[src/rtl/lu_pkg.sv]
// Shared definitions for the logic-unit issue/writeback sequencer:
// opcode encodings, FSM state type and the default datapath sizes.
package lu_pkg;

    localparam int LU_DATA_W = 16;
    localparam int LU_REG_N  = 8;

    localparam logic [3:0] OP_LOAD = 4'b0000;
    localparam logic [3:0] OP_AND  = 4'b1000;
    localparam logic [3:0] OP_NAND = 4'b1001;
    localparam logic [3:0] OP_NOR  = 4'b1010;
    localparam logic [3:0] OP_OR   = 4'b1011;
    localparam logic [3:0] OP_NOT  = 4'b1100;
    localparam logic [3:0] OP_XOR  = 4'b1101;
    localparam logic [3:0] OP_XNOR = 4'b1110;
    localparam logic [3:0] OP_NEG  = 4'b1111;

    typedef enum logic [1:0] {
        IDLE,
        EXEC,
        HOLD
    } state_t;

    // Every opcode with the top bit set is handled by the logic unit.
    function automatic logic is_logic_op(input logic [3:0] op);
        return op[3];
    endfunction

endpackage

[src/rtl/lu_regfile.sv]
// Operand register file: one synchronous write port, three combinational
// read ports (two operands plus debug). Clears to zero on reset.
module lu_regfile
    import lu_pkg::*;
#(
    parameter int DATA_W = LU_DATA_W,
    parameter int REG_N  = LU_REG_N,
    parameter int RA_W   = $clog2(REG_N)
) (
    input  logic              clk,
    input  logic              rst_n,
    input  logic              i_we,
    input  logic [RA_W-1:0]   i_waddr,
    input  logic [DATA_W-1:0] i_wdata,
    input  logic [RA_W-1:0]   i_ra_addr,
    input  logic [RA_W-1:0]   i_rb_addr,
    input  logic [RA_W-1:0]   i_dbg_addr,
    output logic [DATA_W-1:0] o_ra_data,
    output logic [DATA_W-1:0] o_rb_data,
    output logic [DATA_W-1:0] o_dbg_data
);

    logic [DATA_W-1:0] r_mem [REG_N];

    always_ff @(posedge clk or negedge rst_n) begin
        if (!rst_n) begin
            for (int i = 0; i < REG_N; i++) begin
                r_mem[i] <= '0;
            end
        end else if (i_we) begin
            r_mem[i_waddr] <= i_wdata;
        end
    end

    assign o_ra_data  = r_mem[i_ra_addr];
    assign o_rb_data  = r_mem[i_rb_addr];
    assign o_dbg_data = r_mem[i_dbg_addr];

endmodule

[src/rtl/lu_sequencer.sv]
// Issue/writeback sequencer in front of the 16-bit logic unit.
// Optional perf counters are built when LU_SEQ_PERF_EN is defined.
module lu_sequencer
    import lu_pkg::*;
#(
    parameter int DATA_W = LU_DATA_W,
    parameter int REG_N  = LU_REG_N,
    parameter int RA_W   = $clog2(REG_N)
) (
    input  logic              clk,
    input  logic              rst_n,
    input  logic              instr_valid,
    output logic              instr_ready,
    input  logic [3:0]        instr_op,
    input  logic [RA_W-1:0]   instr_rd,
    input  logic [RA_W-1:0]   instr_ra,
    input  logic [RA_W-1:0]   instr_rb,
    input  logic [DATA_W-1:0] instr_imm,
    output logic [3:0]        lu_opcode,
    output logic [DATA_W-1:0] lu_a,
    output logic [DATA_W-1:0] lu_b,
    input  logic [DATA_W-1:0] lu_result,
    input  logic              lu_sel,
    output logic              res_valid,
    input  logic              res_ready,
    output logic [DATA_W-1:0] res_data,
    output logic              res_zero,
    output logic [RA_W-1:0]   res_rd,
    output logic              err,
    input  logic [RA_W-1:0]   dbg_addr,
    output logic [DATA_W-1:0] dbg_data
`ifdef LU_SEQ_PERF_EN
    ,
    output logic [15:0]       perf_instr_cnt,
    output logic [15:0]       perf_zero_cnt
`endif
);

    state_t            r_state;
    state_t            w_state_next;
    logic              w_instr_ready;
    logic              w_legal;
    logic              w_accept;
    logic              w_we;
    logic              w_zero;
    logic [DATA_W-1:0] w_ra_data;
    logic [DATA_W-1:0] w_rb_data;
    logic [DATA_W-1:0] w_value;

    logic [3:0]        r_lu_opcode;
    logic [DATA_W-1:0] r_lu_a;
    logic [DATA_W-1:0] r_lu_b;
    logic [DATA_W-1:0] r_imm;
    logic [RA_W-1:0]   r_rd;
    logic              r_is_load;
    logic              r_res_valid;
    logic [DATA_W-1:0] r_res_data;
    logic              r_res_zero;
    logic [RA_W-1:0]   r_res_rd;
    logic              r_err;

    assign w_legal  = is_logic_op(instr_op) || (instr_op == OP_LOAD);
    assign w_accept = instr_valid && w_instr_ready;
    assign w_we     = (r_state == EXEC);
    assign w_value  = r_is_load ? r_imm : lu_result;
    // The logic unit's own zero flag is trusted for logic ops.
    assign w_zero   = r_is_load ? (r_imm == '0) : lu_sel;

    lu_regfile #(
        .DATA_W (DATA_W),
        .REG_N  (REG_N),
        .RA_W   (RA_W)
    ) u_regfile (
        .clk        (clk),
        .rst_n      (rst_n),
        .i_we       (w_we),
        .i_waddr    (r_rd),
        .i_wdata    (w_value),
        .i_ra_addr  (instr_ra),
        .i_rb_addr  (instr_rb),
        .i_dbg_addr (dbg_addr),
        .o_ra_data  (w_ra_data),
        .o_rb_data  (w_rb_data),
        .o_dbg_data (dbg_data)
    );

    always_ff @(posedge clk or negedge rst_n) begin
        if (!rst_n) begin
            r_state <= IDLE;
        end else begin
            r_state <= w_state_next;
        end
    end

    always_comb begin
        w_state_next  = r_state;
        w_instr_ready = 1'b0;
        case (r_state)
            IDLE: begin
                w_instr_ready = 1'b1;
                if (instr_valid && w_legal) begin
                    w_state_next = EXEC;
                end
            end
            EXEC:    w_state_next = HOLD;
            HOLD: begin
                if (res_ready) begin
                    w_state_next = IDLE;
                end
            end
            default: w_state_next = IDLE;
        endcase
    end

    always_ff @(posedge clk or negedge rst_n) begin
        if (!rst_n) begin
            r_lu_opcode <= '0;
            r_lu_a      <= '0;
            r_lu_b      <= '0;
            r_imm       <= '0;
            r_rd        <= '0;
            r_is_load   <= 1'b0;
            r_res_valid <= 1'b0;
            r_res_data  <= '0;
            r_res_zero  <= 1'b0;
            r_res_rd    <= '0;
            r_err       <= 1'b0;
        end else begin
            r_err <= w_accept && !w_legal;
            if (w_accept && w_legal) begin
                r_rd      <= instr_rd;
                r_imm     <= instr_imm;
                r_is_load <= !is_logic_op(instr_op);
                // Operands are sampled here, so ra==rd still sees the old value.
                if (is_logic_op(instr_op)) begin
                    r_lu_opcode <= instr_op;
                    r_lu_a      <= w_ra_data;
                    r_lu_b      <= w_rb_data;
                end else begin
                    r_lu_opcode <= OP_LOAD;
                    r_lu_a      <= '0;
                    r_lu_b      <= '0;
                end
            end
            if (r_state == EXEC) begin
                r_res_valid <= 1'b1;
                r_res_data  <= w_value;
                r_res_zero  <= w_zero;
                r_res_rd    <= r_rd;
            end else if ((r_state == HOLD) && res_ready) begin
                r_res_valid <= 1'b0;
            end
        end
    end

`ifdef LU_SEQ_PERF_EN
    logic [15:0] r_perf_instr_cnt;
    logic [15:0] r_perf_zero_cnt;

    always_ff @(posedge clk or negedge rst_n) begin
        if (!rst_n) begin
            r_perf_instr_cnt <= '0;
            r_perf_zero_cnt  <= '0;
        end else if (r_state == EXEC) begin
            if (r_perf_instr_cnt != 16'hFFFF) begin
                r_perf_instr_cnt <= r_perf_instr_cnt + 16'd1;
            end
            if (w_zero && (r_perf_zero_cnt != 16'hFFFF)) begin
                r_perf_zero_cnt <= r_perf_zero_cnt + 16'd1;
            end
        end
    end

    assign perf_instr_cnt = r_perf_instr_cnt;
    assign perf_zero_cnt  = r_perf_zero_cnt;
`endif

    assign instr_ready = w_instr_ready;
    assign lu_opcode   = r_lu_opcode;
    assign lu_a        = r_lu_a;
    assign lu_b        = r_lu_b;
    assign res_valid   = r_res_valid;
    assign res_data    = r_res_data;
    assign res_zero    = r_res_zero;
    assign res_rd      = r_res_rd;
    assign err         = r_err;

endmodule

[config.mk]
export PLATFORM = ihp-sg13g2
export DESIGN_NAME = lu_sequencer
export DESIGN_NICKNAME = d
export VERILOG_FILES = /design/src/rtl/lu_pkg.sv /design/src/rtl/lu_regfile.sv /design/src/rtl/lu_sequencer.sv
export SDC_FILE = /design/constraint.sdc
export NUM_CORES = 1
export LEC_CHECK = 0
export BUFFER_PORTS_ARGS = -buffer_cell sg13g2_buf_2
export CAP_MARGIN = 25
export CELL_PAD_IN_SITES_DETAIL_PLACEMENT = 2
export CELL_PAD_IN_SITES_GLOBAL_PLACEMENT = 2
export CORE_ASPECT_RATIO = 1.1
export CORE_MARGIN = 17
export CORE_UTILIZATION = 38
export DETAILED_ROUTE_END_ITERATION = 8
export PLACE_DENSITY_LB_ADDON = 0.1
export SETUP_SLACK_MARGIN = 0.1
export SYNTH_ARGS = -nofsm -noshare
export SYNTH_HDL_FRONTEND = slang
export SYNTH_SLANG_ARGS = --single-unit
[constraint.sdc]
create_clock -name clk -period 1 [get_ports clk]
set_input_delay 0 -clock clk [delete_from_list [all_inputs] [get_ports clk]]
set_output_delay 0 -clock clk [all_outputs]
set_load 0.01 [all_outputs]
[ihp-sg13g2_excerpts/config.mk]
# From ihp-sg13g2/config.mk (excerpt)
# A value set with ?= is a default, which the design's own settings replace.
export DONT_USE_CELLS += \
sg13g2_lgcp_1 \
sg13g2_sighold \
sg13g2_slgcp_1 \
sg13g2_dfrbp_2
export CORE_MARGIN ?= 17.5
export PLACE_DENSITY ?= 0.65
export MIN_ROUTING_LAYER    ?= Metal2
export MAX_ROUTING_LAYER    ?= Metal5
[ihp-sg13g2_excerpts/tech.lef]
# From ihp-sg13g2/lef/sg13g2_tech.lef (excerpt)
LAYER Metal2
  TYPE ROUTING ;
  DIRECTION VERTICAL ;
  PITCH 0.48 ;
  WIDTH 0.20 ;
END Metal2
LAYER Metal3
  TYPE ROUTING ;
  DIRECTION HORIZONTAL ;
  PITCH 0.42 ;
  WIDTH 0.20 ;
END Metal3
LAYER Metal4
  TYPE ROUTING ;
  DIRECTION VERTICAL ;
  PITCH 0.48 ;
  WIDTH 0.20 ;
END Metal4
LAYER Metal5
  TYPE ROUTING ;
  DIRECTION HORIZONTAL ;
  PITCH 0.42 ;
  WIDTH 0.20 ;
END Metal5
# From ihp-sg13g2/lef/sg13g2_stdcell.lef (excerpt)
SITE CoreSite
  CLASS CORE ;
  SIZE 0.48 BY 3.78 ;
END CoreSite
[ihp-sg13g2_excerpts/setRC.tcl]
# From ihp-sg13g2/setRC.tcl (excerpt)
# kohm/um and pF/um, for estimates until the routed wires are extracted.
set_layer_rc -layer Metal2 -resistance 2.53519E-03 -capacitance 1.69121E-04
set_layer_rc -layer Metal3 -resistance 1.54329E-03 -capacitance 1.82832E-04
set_layer_rc -layer Metal4 -resistance 6.31424E-04 -capacitance 1.66454E-04
set_layer_rc -layer Metal5 -resistance 6.84051E-04 -capacitance 8.57431E-05
set_wire_rc -signal -resistance 2.07259E-03 -capacitance 1.73072E-04
set_wire_rc -clock -resistance 2.48603E-03 -capacitance 1.44812E-04
[ihp-sg13g2_excerpts/cells.lib]
/* An excerpt, not the whole library; the values are those that the flow read. Cells: for some kinds
   of gate, the type with the most total area after synthesis. Some cells of the worst setup path
   after synthesis are included. Delay tables are given for some arcs of that path. The other tables
   are samples, cut to their first index points. Everything else is left out. */
/* ihp-sg13g2/lib/sg13g2_stdcell_typ_1p20V_25C.lib */
library (sg13g2_stdcell_typ_1p20V_25C) {
  delay_model : table_lookup;
  capacitive_load_unit (1,pf);
  leakage_power_unit : "1pW";
  time_unit : "1ns";
  voltage_unit : "1V";
  input_threshold_pct_fall : 50;
  input_threshold_pct_rise : 50;
  nom_temperature : 25;
  nom_voltage : 1.2;
  output_threshold_pct_fall : 50;
  output_threshold_pct_rise : 50;
  slew_lower_threshold_pct_fall : 20;
  slew_lower_threshold_pct_rise : 20;
  slew_upper_threshold_pct_fall : 80;
  slew_upper_threshold_pct_rise : 80;
  operating_conditions (sg13g2_stdcell_typ_1p20V_25C) {
    process : 1;
    temperature : 25;
    voltage : 1.2;
  }
  power_lut_template (POWER_7x7ds1) {
    variable_1 : input_transition_time;
    variable_2 : total_output_net_capacitance;
  }
  lu_table_template (TIMING_DELAY_7x7ds1) {
    variable_1 : input_net_transition;
    variable_2 : total_output_net_capacitance;
  }
  power_lut_template (passive_POWER_7x1ds1) {
    variable_1 : input_transition_time;
  }
  cell (sg13g2_dfrbpq_1) {
    area : 48.9888;
    cell_leakage_power : 510.516;
    pin (Q) {
      direction : "output";
      function : "IQ";
      timing () {
        related_pin : "CLK";
        timing_sense : non_unate;
        timing_type : rising_edge;
        cell_fall (TIMING_DELAY_7x7ds1) {
          index_1 ("0.0186, 0.0966, 0.174, 0.3294, 0.6408, 1.263, 2.5074");
          index_2 ("0.001, 0.0234, 0.039, 0.0648, 0.108, 0.18, 0.3");
          values ( \
            "0.154285, 0.209118, 0.243731, 0.300859, 0.396453, 0.555453, 0.820278", \
            "0.191894, 0.246853, 0.281603, 0.338701, 0.434144, 0.593605, 0.857955", \
            "0.217177, 0.272107, 0.306819, 0.363899, 0.459339, 0.618299, 0.883161", \
            "0.253708, 0.308658, 0.343414, 0.400468, 0.495945, 0.654813, 0.919667", \
            "0.304544, 0.359502, 0.394272, 0.451322, 0.546755, 0.705678, 0.97054", \
            "0.373717, 0.428682, 0.463415, 0.520528, 0.615938, 0.774976, 1.03977", \
            "0.460282, 0.51517, 0.549932, 0.607023, 0.702482, 0.861511, 1.12629" \
          );
        }
      }
    }
    pin (CLK) {
      direction : "input";
      capacitance : 0.00276968;
      internal_power () {
        rise_power (passive_POWER_7x1ds1) {
          index_1 ("0.0186, 0.0966, 0.174");
          values ( \
            "0.0110468, 0.0106605, 0.0106869" \
          );
        }
      }
    }
    pin (D) {
      direction : "input";
      capacitance : 0.00141962;
    }
    pin (RESET_B) {
      direction : "input";
      capacitance : 0.00508666;
    }
    ff (IQ,IQN) {
      clear : "RESET_B'";
      clocked_on : "CLK";
      next_state : "D";
    }
  }
  cell (sg13g2_mux4_1) {
    area : 38.1024;
    cell_leakage_power : 464.975;
    pin (X) {
      direction : "output";
      function : "(A0*(!S0*!S1))+(A1*(S0*!S1))+(A2*(!S0*S1))+(A3*(S0*S1))";
      internal_power () {
        related_pin : "S1";
        rise_power (POWER_7x7ds1) {
          index_1 ("0.0186, 0.0966, 0.174");
          index_2 ("0.001, 0.0234");
          values ( \
            "0.00743647, 0.00773567", \
            "0.00772987, 0.00809227", \
            "0.00800182, 0.00827592" \
          );
        }
      }
    }
    pin (A0) {
      direction : "input";
      capacitance : 0.0027824;
    }
    pin (A1) {
      direction : "input";
      capacitance : 0.00275974;
    }
    pin (A2) {
      direction : "input";
      capacitance : 0.00278105;
    }
    pin (A3) {
      direction : "input";
      capacitance : 0.00284281;
    }
    pin (S0) {
      direction : "input";
      capacitance : 0.00824878;
    }
    pin (S1) {
      direction : "input";
      capacitance : 0.00501805;
    }
  }
  cell (sg13g2_nor2_1) {
    area : 7.2576;
    cell_leakage_power : 82.9235;
    pin (Y) {
      direction : "output";
      function : "!(A+B)";
    }
    pin (A) {
      direction : "input";
      capacitance : 0.00304068;
    }
    pin (B) {
      direction : "input";
      capacitance : 0.00291906;
    }
  }
  cell (sg13g2_nor4_2) {
    area : 21.7728;
    pin (Y) {
      direction : "output";
      function : "!(A+B+C+D)";
      timing () {
        related_pin : "D";
        timing_sense : negative_unate;
        timing_type : combinational;
        cell_rise (TIMING_DELAY_7x7ds1) {
          index_1 ("0.0186, 0.0966, 0.174, 0.3294, 0.6408, 1.263, 2.5074");
          index_2 ("0.001, 0.0468, 0.078, 0.1296, 0.216, 0.36, 0.6");
          values ( \
            "0.0622659, 0.339914, 0.524625, 0.829638, 1.33947, 2.18925, 3.60652", \
            "0.0865372, 0.365531, 0.550956, 0.856861, 1.36738, 2.21835, 3.6346", \
            "0.10441, 0.392836, 0.578081, 0.88404, 1.39485, 2.24543, 3.66182", \
            "0.129409, 0.45039, 0.636735, 0.941819, 1.453, 2.30386, 3.72115", \
            "0.166101, 0.55329, 0.753328, 1.06395, 1.57442, 2.42375, 3.84058", \
            "0.220015, 0.705173, 0.942359, 1.28658, 1.81679, 2.66525, 4.07752", \
            "0.301002, 0.919793, 1.21571, 1.63282, 2.23821, 3.14494, 4.57077" \
          );
        }
      }
    }
    pin (A) {
      direction : "input";
      capacitance : 0.00575888;
    }
    pin (B) {
      direction : "input";
      capacitance : 0.00571716;
    }
    pin (C) {
      direction : "input";
      capacitance : 0.00567206;
    }
    pin (D) {
      direction : "input";
      capacitance : 0.00553397;
    }
  }
}
# ---- Use of the excerpt's cells after synthesis
# cell n area_um2
set synth_cells_by_type {}
lappend synth_cells_by_type {dfrbpq_1 208 10189.7}
lappend synth_cells_by_type {mux4_1 65 2476.7}
lappend synth_cells_by_type {nor2_1 208 1509.6}
lappend synth_cells_by_type {nor4_2 1 21.8}
lappend synth_cells_by_type {{types not in the excerpt (27)} 506 6045.5}
lappend synth_cells_by_type {{all cells} 988 20243.2}

# ---- Worst setup path after synthesis, arc by arc
# Ideal clock, no wire load.
dict set report synth_launch {
  kind {flip-flop to flip-flop}
  launch_clk_at_ns 0.0000
}
# cell pins edge_in_out input_transition_ns fanout load_pF cell_delay_ns
set synth_path_arcs {}
lappend synth_path_arcs {dfrbpq_1 {CLK -> Q} {rise -> fall} 0.0000 6 0.0187 0.1885}
lappend synth_path_arcs {nand2b_1 {A_N -> Y} {fall -> fall} 0.0651 1 0.0036 0.0928}
lappend synth_path_arcs {buf_4 {A -> X} {fall -> fall} 0.0415 6 0.0274 0.0918}
lappend synth_path_arcs {nor4_2 {D -> Y} {fall -> rise} 0.0363 5 0.0321 0.2566}
lappend synth_path_arcs {buf_8 {A -> X} {rise -> rise} 0.3254 10 0.0575 0.1773}
lappend synth_path_arcs {nor2_2 {B -> Y} {rise -> fall} 0.0538 1 0.0055 0.0357}
lappend synth_path_arcs {a21oi_2 {B1 -> Y} {fall -> rise} 0.0292 1 0.0014 0.0450}
dict set report synth_path_end {
  t_arrival_ns 0.8877
  required_time_ns 0.8767
  setup_slack_ns -0.0110
}

==> flow_summary.yaml <==
run_status:
  status: "finished, violations left"
  violations: "negative setup slack"
power_and_ir_drop:
  power_density_nw_per_um2: 1270
  switching_share_pct: 26.4
  p_int_mw: 27.0
  seq_power_share_pct: 49.9
  power.clock.fraction_pct: 18.9
  p_leak_nw: 1730
  vdd_ir_drop_max_mv: 19.0
  p_switching_mw: 9.67
  pwr-share-comb_pct: 31.3
worst_setup_path:
  crit_required_ps: 1170
  max_stage_delay_ps: 390
  reg2reg_from: "r_state[0]"
  crit_chain: "buf_2 > dlygate4sd3_1 > nor3_1 > nor2_1 > or2_2 > buf_8 > inv_16 > buf_16 > mux2_2"
  cp-start-kind: "input port"
  path_class: "input port to flop"
  worst-path-buf-inv: 5
  worstPathArrival_ps: 1330
  cp-end-kind: "flop"
  critPathSlowestCell: "dlygate4sd3_1"
  cp_max_fo: 7
  crit_start: "instr_op[2]"
  crit_family: "buffers and inverters"
floorplanning:
  start_util_pct: 38.8
  core_area_sq_um: 52200
  die_area_sq_um: 70100
  rows: 63
  die_h_um: 276
  fp.dieW_um: 254
  tap-cell-count: 0
  io_pins: 128
synthesis:
  synth.cell_area_sq_um: 20200
  ys_warn_count: 1
  ys_seq_area_share_pct: 50.3
  synth_cells: 988
  syn_avg_cell_area_sq_um: 20.5
  synthDistinctLibCells: 31
  syn-num-nets: 1041
  yosys_register_bits: 208
timing:
  drv_fanout: 0
  relSlewSlack_pct: 89.4
  fin_ws_ps: -157
  clock.fmax_mhz: 864
  period_needed_ps: 1160
  worst_pin_slew_ps: 265
  slew_viol_final: 0
  finalCritPeriodShare_pct: 116
  hold_violations: 0
  hold_ws_ps: 40.3
  setup_viol: 140
  rsz0062_at_grt: "true"
  skew_ps: 10.7
route:
  drt_iter0_drc: 399
  via_count: 9255
  wl_um: 56000
  drc_errors: 0
  drt_first_pass_iters: 4
  postRouteAntennaNets: 0
  via_per_inst: 6.32
  post_drt_wl_per_cell_um: 38.2
clock_tree:
  cts_tree: "built"
  clk_latency_ps: 310
  numCtsBuffers: 31
  htreeDepth: 2
  clockRootBuffer: "buf_8"
  cts.clk_slew.worst_paths_ps: 30
  clock_path_buffers: 3
  clkSinkCount: 208
flow_run:
  maxCapViolCount: 0
grt:
  grt_pass1_vias: 10400
  antenna_found_initial: 1
  gr-total-overflow: 0
  grt_pass1_wl_um: 82100
  grt_usage_pct: 10.2
  grt_max_degree: 9
final_layout:
  area_growth_pct: 42.1
  final_area_sq_um: 28800
  nets: 1517
  n_antenna_cell: 0
  drive_above_1_share_pct: 39.5
place:
  io_buffers: 127
  dpl_cell_area_sq_um: 23700
  routabilityCongestion: 0.521
  hpwl_um: 39400
  place_ws_ps: -162
worst_hold_path:
  min_from: "instr_op[3]"
  hp-class: "input port to flop"
-- Yosys cell counts --
cell | count | area [sq um]
a21o_1 | 33 | 419
a21oi_1 | 125 | 1130
a21oi_2 | 24 | 348
a22oi_1 | 1 | 10.8
and2_1 | 16 | 145
and3_1 | 1 | 12.7
buf_1 | 16 | 116
buf_2 | 44 | 399
buf_4 | 7 | 102
buf_8 | 15 | 354
dfrbpq_1 | 208 | 10200
inv_1 | 5 | 27.2
inv_4 | 2 | 21.8
mux2_1 | 99 | 1800
mux4_1 | 65 | 2480
nand2_1 | 26 | 189
nand2_2 | 1 | 10.9
nand2b_1 | 7 | 63.5
nand3_1 | 1 | 9.07
nand3b_1 | 1 | 12.7
nand4_1 | 1 | 10.9
nor2_1 | 208 | 1510
nor2_2 | 18 | 196
nor2b_1 | 1 | 9.07
nor3_1 | 2 | 18.1
nor3_2 | 4 | 65.3
nor4_1 | 34 | 370
nor4_2 | 1 | 21.8
o21ai_1 | 20 | 181
or2_1 | 1 | 9.07
or4_1 | 1 | 14.5
-- power groups by stage --
stage	Clock, mW	Combinational (mW)	Sequential [mW]
after floorplan	0	5.28	17.7
after global placement	0	8.57	18.2
after detailed placement	0	8.80	18.3
after CTS	6.94	10.9	18.2
after global routing	7.25	12.5	18.6
final	6.92	11.5	18.3
-- area by class of cell --
cell class / instances / area [sq um]
Fill cell: 2912 / 23500
Clock buffer: 33 / 1390
Multi-Input combinational cell: 691 / 9540
Sequential cell: 208 / 10400
Inverter: 7 / 72.6
Timing Repair Buffer: 525 / 7380
-- sequential cells by signal (all words and copies together) (netlist names) --
name / flops
lu_a: 16
err: 1
res_valid: 1
r_imm: 16
r_rd: 3
res_data: 16
res_rd: 3
res_zero: 1
lu_b: 16
lu_opcode: 4
u_regfile.r_mem: 128
r_is_load: 1
r_state: 2
-- layer usage --
layer	vias up	track usage (%)	routed length [um]
Metal1	4752	-	-
Metal5	-	0	35
Metal2	4406	25.5	31400
Metal3	89	16.2	24200
Metal4	8	0	398
-- final timing paths --
kind	end	slack, ps	cells past startpoint
hold reg to reg	res_data[10]	290	2
setup reg to reg	r_imm[15]	-150	8
max in group asynchronous	u_regfile.r_mem[108]	500	3
hold / removal	lu_opcode[3]	40	3
min in group asynchronous	u_regfile.r_mem[126]	170	2
setup / recovery	r_imm[15]	-160	9
-- cell usage in the layout, fill, tap and decap left out --
cell           Yosys  layout
dlygate4sd3_1      0      41
nor2_2            18      33
nand2_2            1       2
nand4_1            1       1
nor3_1             2       1
nand3b_1           1       1
or4_1              1       1
nand2b_1           7       7
mux4_1            65      65
inv_16             0       1
and2_1            16      16
nor2_1           208     193
buf_4              7      21
nand3_1            1       1
buf_8             15      98
nor4_2             1      33
mux2_1            99      95
nor3_2             4       5
inv_1              5       5
buf_1             16     166
buf_16             0      60
dfrbpq_2           0     106
a21o_1            33      33
inv_4              2       1
nor4_1            34       2
nor2b_1            1       1
and3_2             0       1
or2_2              0       1
dfrbpq_1         208     102
buf_2             44     172
mux2_2             0       4
nand2_1           26      25
o21ai_1           20      20
a21oi_2           24      40
a21oi_1          125     109
a22oi_1            1       1
-- stage by stage --
| step | power [mW] | setup TNS (ps) | utilization (%) | std cells |
|---|---|---|---|---|
| 2_1_floorplan | 23.0 | 0 | - | 988 |
| 3_3_place_gp | 26.8 | -788 | 45.4 | 1258 |
| 3_5_place_dp | 27.1 | -4100 | 45.4 | 1258 |
| 4_1_cts | 36.0 | -4730 | 53.8 | 1440 |
| 5_1_grt | 38.4 | -21180 | 55.1 | 1464 |
| 6_report | 36.7 | -8290 | 55.1 | 1464 |
-- cell families after synthesis --
| kind of cell | share of synthesized area, % |
|---|---|
| multiplexers | 21.1 |
| buffers and inverters | 5.04 |
| AND/OR/NAND/NOR | 13.2 |
| AO/OA/AOI/OAI | 10.3 |
| flip-flops | 50.3 |
-- tightest hold or removal path: cells and delay by family --
| kind | cells | cell delay (ps) |
|---|---|---|
| AND/OR/NAND/NOR | 1 | 140 |
| buffers and inverters | 1 | 80 |
| AO/OA/AOI/OAI | 1 | 90 |
-- timing repair --
action,in CTS,in global routing
hold endpoints to repair,42,0
setup endpoints to repair,212,223
setup buffers,108,24
hold buffers,41,0
pin swaps,17,12
gates resized for setup,237,53
No activity file was read; power rests on OpenSTA's default activity.
